--- src/rtl/fetch_stage.sv ---
// Instruction-fetch stage: owns the fetch PC, issues in-order requests over a
// req/gnt/rvalid memory port, buffers returned words with their PCs and
// presents the FIFO head to the IF/ID register. A redirect flushes the buffer
// and marks every in-flight response as stale so it is dropped on arrival.
module fetch_stage #(
  parameter logic [31:0] RESET_PC  = 32'h0000_0000,
  parameter logic [31:0] NOP_INSTR = 32'h0000_0013,
  parameter int          DEPTH     = 2
) (
  input  logic        clk,
  input  logic        reset,
  input  logic        stallF,
  input  logic        redirect,
  input  logic [31:0] redirect_pc,
  output logic        imem_req,
  output logic [31:0] imem_addr,
  input  logic        imem_gnt,
  input  logic        imem_rvalid,
  input  logic [31:0] imem_rdata,
  output logic [31:0] instrF,
  output logic [31:0] pcF,
  output logic [31:0] pc_plus_4F,
  output logic        validF
);

  localparam int CW = $clog2(DEPTH + 1);
  localparam int PW = (DEPTH > 1) ? $clog2(DEPTH) : 1;
  localparam logic [CW:0]   DEPTH_OCC = (CW + 1)'(DEPTH);
  localparam logic [PW-1:0] LAST_PTR  = PW'(DEPTH - 1);

  logic [31:0]   fetch_pc_q, fetch_pc_d;
  logic [31:0]   instr_mem_q [DEPTH];
  logic [31:0]   pc_mem_q    [DEPTH];
  logic [PW-1:0] rd_ptr_q, rd_ptr_d;
  logic [PW-1:0] wr_ptr_q, wr_ptr_d;
  logic [CW-1:0] count_q, count_d;
  logic [CW-1:0] outst_q, outst_d;
  logic [CW-1:0] drop_q, drop_d;

  logic [CW:0]   occupancy;
  logic          accept;
  logic          resp_push;
  logic          pop;
  logic [31:0]   resp_pc;

  function automatic logic [PW-1:0] next_ptr(input logic [PW-1:0] p);
    return (p == LAST_PTR) ? '0 : p + PW'(1);
  endfunction

  // Request issue and response bookkeeping; responses always have a slot
  // because buffered plus outstanding never exceeds DEPTH.
  always_comb begin
    occupancy = {1'b0, count_q} + {1'b0, outst_q};
    imem_req  = !reset && !redirect && (occupancy < DEPTH_OCC);
    imem_addr = fetch_pc_q;
    accept    = imem_req && imem_gnt;
    resp_push = imem_rvalid && (drop_q == '0) && !redirect;
    pop       = validF && !stallF && !redirect;
    // Once all stale responses are gone, every outstanding request is live,
    // so the oldest one sits outst_q words behind the fetch PC.
    resp_pc   = fetch_pc_q - ({{(32-CW){1'b0}}, outst_q} << 2);
  end

  // Next-state for PC, pointers and counters; redirect overrides everything.
  always_comb begin
    fetch_pc_d = fetch_pc_q;
    rd_ptr_d   = rd_ptr_q;
    wr_ptr_d   = wr_ptr_q;
    count_d    = count_q;
    outst_d    = outst_q;
    drop_d     = drop_q;
    if (redirect) begin
      fetch_pc_d = redirect_pc;
      rd_ptr_d   = '0;
      wr_ptr_d   = '0;
      count_d    = '0;
      outst_d    = outst_q - CW'(imem_rvalid);
      drop_d     = outst_q - CW'(imem_rvalid);
    end else begin
      if (accept) fetch_pc_d = fetch_pc_q + 32'd4;
      outst_d = outst_q + CW'(accept) - CW'(imem_rvalid);
      if (imem_rvalid && (drop_q != '0)) drop_d = drop_q - CW'(1);
      if (resp_push) wr_ptr_d = next_ptr(wr_ptr_q);
      if (pop) rd_ptr_d = next_ptr(rd_ptr_q);
      count_d = count_q + CW'(resp_push) - CW'(pop);
    end
  end

  // Control state register with synchronous reset.
  always_ff @(posedge clk) begin
    if (reset) begin
      fetch_pc_q <= RESET_PC;
      rd_ptr_q   <= '0;
      wr_ptr_q   <= '0;
      count_q    <= '0;
      outst_q    <= '0;
      drop_q     <= '0;
    end else begin
      fetch_pc_q <= fetch_pc_d;
      rd_ptr_q   <= rd_ptr_d;
      wr_ptr_q   <= wr_ptr_d;
      count_q    <= count_d;
      outst_q    <= outst_d;
      drop_q     <= drop_d;
    end
  end

  // Buffer storage; contents only matter where count marks them valid.
  always_ff @(posedge clk) begin
    if (!reset && resp_push) begin
      instr_mem_q[wr_ptr_q] <= imem_rdata;
      pc_mem_q[wr_ptr_q]    <= resp_pc;
    end
  end

  // Decode-side view of the buffer head, NOP when empty.
  always_comb begin
    validF     = (count_q != '0);
    instrF     = validF ? instr_mem_q[rd_ptr_q] : NOP_INSTR;
    pcF        = validF ? pc_mem_q[rd_ptr_q] : 32'h0;
    pc_plus_4F = pcF + 32'd4;
  end

endmodule
--- config.mk ---
export PLATFORM = ihp-sg13g2
export DESIGN_NAME = fetch_stage
export DESIGN_NICKNAME = d
export VERILOG_FILES = /design/src/rtl/fetch_stage.sv
export SDC_FILE = /design/constraint.sdc
export NUM_CORES = 1
export LEC_CHECK = 0
export ABC_CLOCK_PERIOD_IN_PS = 1700
export BUFFER_PORTS_ARGS = -buffer_cell sg13g2_buf_2
export CAP_MARGIN = 20
export CORE_ASPECT_RATIO = 1.2
export CORE_MARGIN = 20
export CORE_UTILIZATION = 50
export DETAILED_ROUTE_END_ITERATION = 10
export HOLD_SLACK_MARGIN = 0.08
export PLACE_DENSITY = 0.72
export SLEW_MARGIN = 20
export SYNTH_ARGS = -nofsm -noshare
export SYNTH_HDL_FRONTEND = slang
export SYNTH_SLANG_ARGS = --single-unit
export TNS_END_PERCENT = 30
--- constraint.sdc ---
create_clock -name clk -period 1.7 [get_ports clk]
set_input_delay 0.17 -clock clk [delete_from_list [all_inputs] [get_ports clk]]
set_output_delay 0.17 -clock clk [all_outputs]
set_load 0.05 [all_outputs]
==> metrics, run 1 <==
final-layout setup total negative slack -5.56 ns; sequential fraction of the synthesis area 0.454; vias in the first global route about 9.7k; pin count of the biggest net entering global routing 17; I/O Pins 200; Worst-Skew Late Latency roughly 0.37 ns; Fin. Hold Viols 0; worst hold slack 0.116 ns; time the final worst path needs with I/O delays and setup ~2 ns; internal power approximately 9.9 mW; number of buffers on the longest clock path 3; final cycle utilization of the critical path 1.17; skew final between 0.01 and 0.015 ns; HPWL after detailed placement approximately 33000 um; largest fanout on the critical path 8; IO Port Bufs a little under 200; Cells after Synth approximately 1.2k; Tap Cells 0; type of the worst setup path reg -> out; delay of the slowest critical-path stage approximately 0.20 ns; list of cells traversed by the critical path buf_1 > buf_1 > nand2_2 > a221oi_1 > buf_2 > nand4_1 > buf_4 > buf_16 > nor3_1 > xnor2_1 > buf_8; Psw roughly 2.6 mW; post-CTS clock slew at the launch and capture registers of the worst setup and hold paths 0.03 ns; Total Die Area between 50000 and 60000 um2; overall fraction of global-route tracks in use 0.106; first-pass GRT wire length around 66000 um; worst setup margin -0.291 ns; die span in x 214 um; total number of vias 9719; Fill cells 1578; run status finished, violations left; Wirelength per Cell around 26 um; number of search-and-repair iterations in the first detailed-routing pass 5; area of the core region between 30000 and 40000 um2; mean instance size in the synthesized netlist between 15 and 20 um2; biggest area contributors in the synthesized netlist sg13g2_dfrbpq_1 (45%), sg13g2_mux2_1 (8.6%), sg13g2_nand2_1 (6.0%); total count of max-transition violations in the final report 0; maximum vdd ir drop approximately 0.01 V; Antenna Diode Count 0; top_reg_cell synth sg13g2_dfrbpq_1; initial antenna violation count 0; cell repeated most along the worst path sg13g2_buf_1; most frequent cells after synthesis sg13g2_dfrbpq_1 (169), sg13g2_nand2_1 (151), sg13g2_buf_1 (91); data arrival time of the critical path roughly 1.8 ns; share of final-layout standard cells stronger than drive strength 1 0.216; setup slack at placement -0.0194 ns; effective utilization at floorplan 0.514; placer congestion estimate ~0.54; total of flip-flops plus latches after synthesis 169; number of violations of the max-capacitance limit 0; row count 54; unrepaired setup endpoints after global routing yes; synth-to-layout area growth 38.3%; Yosys warning total 1; total CTS buffers 49; most frequent cell after synthesis sg13g2_dfrbpq_1; Final setup viols 29; kind of start point of the critical path register; H-tree levels 5; most area-hungry cell type in the Yosys netlist sg13g2_dfrbpq_1; cell area power density just under 500 nW/um2; die height around 250 um; final layout net count between 1.5k and 2k; static leakage power between 800 and 900 nW; grt total ovfl 0; violated checks max-fanout violations, negative setup slack; clock root buffer master sg13g2_buf_8; CTS tree built; Util after Layout 0.711; total wire length ~44000 um; Hold/Removal Path Class in -> reg; max-slew headroom at the worst pin 0.835; Worst Tran Pin Value ~0.41 ns; max-fanout violation count 1; total area of multi-input combinational cells 8900 um2; Worst Setup End Kind primary output; post-layout power ~13 mW; Netlist cell types 36; Worst EP required approximately 1.5 ns; switching part of the total 0.207; via/cell ratio 5.75; area used by sequential logic in the layout roughly 8300 um2; proportion of power drawn by combinational gates 0.138; antenna-violating nets left 0; sequential cell fraction of total power 0.533; Residual DRC 0; starting DRC count in detailed routing between 400 and 500; share of power burned in the clock network 0.329; area of the mapped netlist approximately 18000 um2; Clock Sink Count between 150 and 200; maximum clock rate about 0.5 GHz; share of the synthesized area in the top cell type 0.454; critical path's slowest cell sg13g2_dfrbpq_2
[routing by layer]
layer	GRT usage	vias up	routed length (um)
Metal5	0	-	0
Metal4	0.00306	0	1890
Metal2	0.263	4437	22800
Metal3	0.166	291	19500
Metal1	-	4991	-
[cell families after synthesis]
family,synth area share
multiplexers,0.0856
other,0.000398
XOR/XNOR,0.0462
AO/OA/AOI/OAI,0.110
AND/OR/NAND/NOR,0.234
buffers and inverters,0.0697
flip-flops,0.454
[state kept, by name, indices dropped and copies added, names as in the netlist, named ones only]
register	cells
wr_ptr_q	1
count_q	2
rd_ptr_q	1
imem_addr	32
drop_q	2
outst_q	2
pc_mem_q	64
instr_mem_q	64
[worst max-delay path, delay by kind of cell, from the launching register on]
| kind | cells | cell delay [ns] |
|---|---|---|
| simple gates | 3 | 0.30 |
| flops | 1 | 0.20 |
| xor+xnor | 1 | 0.16 |
| buf+inv | 6 | 0.64 |
| compound gates | 1 | 0.15 |
[path summary, 6_finish.rpt]
| check | from | to | slack [ns] | cells past startpoint |
|---|---|---|---|---|
| hold / removal | redirect_pc[26] | imem_addr[26] | 0.12 | 4 |
| setup reg to reg | imem_addr[17] | imem_addr[29] | 0.15 | 5 |
| hold reg to reg | pc_mem_q[1][19] | pc_mem_q[1][19] | 0.29 | 2 |
| setup / recovery | register | pc_plus_4F[29] | -0.29 | 11 |
[per-stage QoR]
stage / area, um2 / cells
global route: 25200 / 1689
detailed placement: 21600 / 1551
finish: 25200 / 1689
global placement: 21600 / 1551
floorplan: 19500 / 1322
CTS: 24900 / 1686
[cell type report]
cell class / count / area share
clock buffer: 49 / 0.0597
clock inverter: 9 / 0.00194
inverter: 35 / 0.00763
multi-input combinational: 822 / 0.353
sequential: 169 / 0.329
tie: 169 / 0.0487
timing repair buffer: 436 / 0.201
[power groups by stage]
stage | logic [mW] | registers (mW) | clock network (mW)
2_1_floorplan | 1.07 | 6.62 | 0
3_3_place_gp | 1.46 | 6.67 | 0
3_5_place_dp | 1.49 | 6.69 | 0
4_1_cts | 1.65 | 6.65 | 4.15
5_1_grt | 1.87 | 6.72 | 4.34
6_report | 1.72 | 6.66 | 4.12
[timing repair]
item | 4_1_cts | 5_1_grt
resized for setup | 108 | 53
pin swaps | 25 | 24
hold buffers | 62 | 0
setup endpoints to repair | 59 | 63
setup buffers | 16 | 7
hold endpoints to repair | 94 | 0
gates cloned | 0 | 0
[layout by cell type, fill, tap and decap left out, drive strengths merged]
cell type,count
buf,423
tiehi,169
dfrbpq,169
nand2,151
mux2,86
a21oi,86
o21ai,73
nand2b,71
dlygate4sd3,62
nor2,49
inv,44
nand3,38
xnor2,37
nor4,33
a22oi,28
nand4,27
nor3,26
xor2,21
and2,21
and3,11
a21o,10
nor2b,10
nand3b,9
a221oi,9
or2,9
or4,9
or3,5
and4,3
Note: power is estimated with default switching activity, not from simulation.
==> run 2: changes to the inputs <==
- BUFFER_PORTS_ARGS: -buffer_cell sg13g2_buf_2 -> unset
- DONT_BUFFER_PORTS: unset -> 1
- PLACE_DENSITY: 0.72 -> 0.65
==> run 2 against run 1 <==
  * The flow still finishes with violations (max-fanout violations, negative setup slack)
  * Largest power group unchanged
  * Worst hold slack worse by 0.016 ns
  * Highest routed layer is now Metal5
  * Utilization is 1.7 points lower
  * Die area stayed put
  * Clock power about the same
  * Sequential power about the same
  * Critical path type unchanged
  * Clock-buffer cell count did not move
  * Largest cell class unchanged
  * Critical path depth unchanged
==> metrics, run 2 (same netlist as run 1, synthesis figures left out) <==
run status finished, violations left (unchanged); violated checks max-fanout violations, negative setup slack (unchanged); row count 54 (unchanged); total wire length 43200 um (was 44200 um); Antenna Diode Count 0 (unchanged); share of final-layout standard cells stronger than drive strength 1 0.136 (was 0.216); I/O Pins 200 (unchanged); number of violations of the max-capacitance limit 0 (unchanged); Hold/Removal Path Class in -> reg (unchanged); placed instance count 1440 (was 1551); total CTS buffers 49 (unchanged); effective utilization at floorplan 0.514 (unchanged); vias in the first global route 9341 (was 9666); switching part of the total 0.206 (was 0.207); die span in x 214 um (unchanged); via/cell ratio 5.77 (was 5.75); number of standard cells in the layout, taps in and fillers out 1613 (was 1689); internal power 9.88 mW (was 9.92 mW); Clock Sink Count 169 (unchanged); Residual DRC 0 (unchanged); worst setup margin -0.388 ns (was -0.291 ns); setup slack at placement -0.0612 ns (was -0.0194 ns); Util after Layout 0.694 (was 0.711); overall fraction of global-route tracks in use 0.104 (was 0.106); HPWL after detailed placement 31500 um (was 32700 um); clock root buffer master sg13g2_buf_8 (unchanged); final std cell area, no fill 24600 um2 (was 25200 um2); placer congestion estimate 0.533 (was 0.536); leading cell types in the layout, fill and taps excluded sg13g2_tiehi (169), sg13g2_dfrbpq_1 (168), sg13g2_buf_1 (162) (was sg13g2_buf_2 (182), sg13g2_tiehi (169), sg13g2_dfrbpq_1 (167)); Worst-Skew Late Latency 0.37 ns (about the same); final-layout setup total negative slack -5.69 ns (was -5.56 ns); H-tree levels 5 (unchanged); share of power burned in the clock network 0.333 (was 0.329); time the final worst path needs with I/O delays and setup 2.09 ns (was 1.99 ns); total count of max-transition violations in the final report 0 (unchanged); Metal4 wire len 1200 um (was 1890 um); cell area power density 505 nW/um2 (was 496 nW/um2); initial antenna violation count 0 (unchanged); number of search-and-repair iterations in the first detailed-routing pass 5 (unchanged); maximum clock rate 0.479 GHz (was 0.502 GHz); final cycle utilization of the critical path 1.23 (was 1.17); max-fanout violation count 1 (unchanged); length of routed wiring on Metal2 22500 um (was 22800 um); antenna-violating nets left 0 (unchanged); maximum vdd ir drop 0.0265 V (was 0.0102 V); area of the core region 35500 um2 (unchanged); Fin. Hold Viols 0 (unchanged); grt total ovfl 0 (unchanged); IO Port Bufs 0 (was 199); Psw 2.56 mW (was 2.59 mW); sequential cell fraction of total power 0.535 (was 0.533); Total Die Area 53400 um2 (unchanged); final layout net count 1676 (was 1752); Tap Cells 0 (unchanged); CTS tree built (unchanged); Fill cells 1682 (was 1578); type of the worst setup path reg -> out (unchanged); starting DRC count in detailed routing 469 (unchanged); worst hold slack 0.0992 ns (was 0.116 ns); kind of start point of the critical path register (unchanged); number of buffers on the longest clock path 3 (unchanged); cell area after placement 20900 um2 (was 21600 um2); largest fanout on the critical path 5 (was 8); post-layout power 12.4 mW (was 12.5 mW); most common cell after layout, fill and taps aside sg13g2_tiehi (was sg13g2_buf_2); highest routed metal layer Metal5 (was Metal4); Worst EP required 1.53 ns (about the same); skew final 0.00674 ns (was 0.0120 ns); synth-to-layout area growth 35.1% (was 38.3%); die height 249 um (unchanged); first-pass GRT wire length 64400 um (was 65500 um); unrepaired setup endpoints after global routing yes (unchanged); post-CTS clock slew at the launch and capture registers of the worst setup and hold paths 0.03 ns (about the same); static leakage power 862 nW (was 851 nW); pin count of the biggest net entering global routing 39 (was 17); Worst Tran Pin Value 0.489 ns (was 0.414 ns); proportion of power drawn by combinational gates 0.132 (was 0.138); max-slew headroom at the worst pin 0.805 (was 0.835); Wirelength per Cell 26.8 um (was 26.2 um); total number of vias 9309 (was 9719); Worst Setup End Kind primary output (unchanged); Final setup viols 30 (was 29); Routed Metal3 length 19500 um (about the same); data arrival time of the critical path 1.92 ns (was 1.82 ns)
## run 2: timing repair
item,in CTS,in global routing
hold buffers,81,0
setup buffers,16,8
resized for setup,70,55
endpoints found under the hold margin,104,0
pin swaps,24,26
setup endpoints to repair,59,66
## run 2: worst max-delay path: stages, from the launching register on
cell and delay (ns):
sg13g2_dfrbpq_2 0.21, sg13g2_buf_1 0.10, sg13g2_nand2_1 0.08, sg13g2_a221oi_1 0.17, sg13g2_buf_2 0.14, sg13g2_nand4_1 0.12, sg13g2_buf_4 0.13, sg13g2_buf_1 0.09
sg13g2_buf_8 0.08, sg13g2_nor3_2 0.11, sg13g2_xor2_1 0.20, sg13g2_buf_8 0.14
## run 2: per-layer routing
metal | up-vias | global-route usage
Metal5 | - | 0
Metal4 | 4 | 0.000331
Metal3 | 187 | 0.166
Metal2 | 4298 | 0.259
Metal1 | 4820 | -
## run 2: cell type report
type                    count  area [um2]  share of cell area
multi-input cells         822        8900               0.361
flip-flops and latches    169        8280               0.336
repair buffers            360        4470               0.182
clock buffers              49        1500              0.0611
tie cells                 169        1230              0.0498
inverters                  35         192             0.00781
clock inverters             9        49.0             0.00199
## run 2: power groups by stage
stage / registers [mW] / logic, mW / clock network (mW)
6_report: 6.66 / 1.64 / 4.14
5_1_grt: 6.72 / 1.79 / 4.35
4_1_cts: 6.66 / 1.59 / 4.18
3_5_place_dp: 6.70 / 1.39 / 0
3_3_place_gp: 6.68 / 1.37 / 0
2_1_floorplan: 6.62 / 1.07 / 0
## run 2: final timing paths
| path | startpoint | endpoint | slack (ns) | depth (start not counted) |
|---|---|---|---|---|
| max | register | pc_plus_4F[20] | -0.39 | 11 |
| min | redirect | imem_addr[27] | 0.1 | 3 |
| max reg2reg | count_q[1] | imem_addr[3] | 0.11 | 7 |
| min reg2reg | pc_mem_q[0][19] | pc_mem_q[0][19] | 0.28 | 2 |
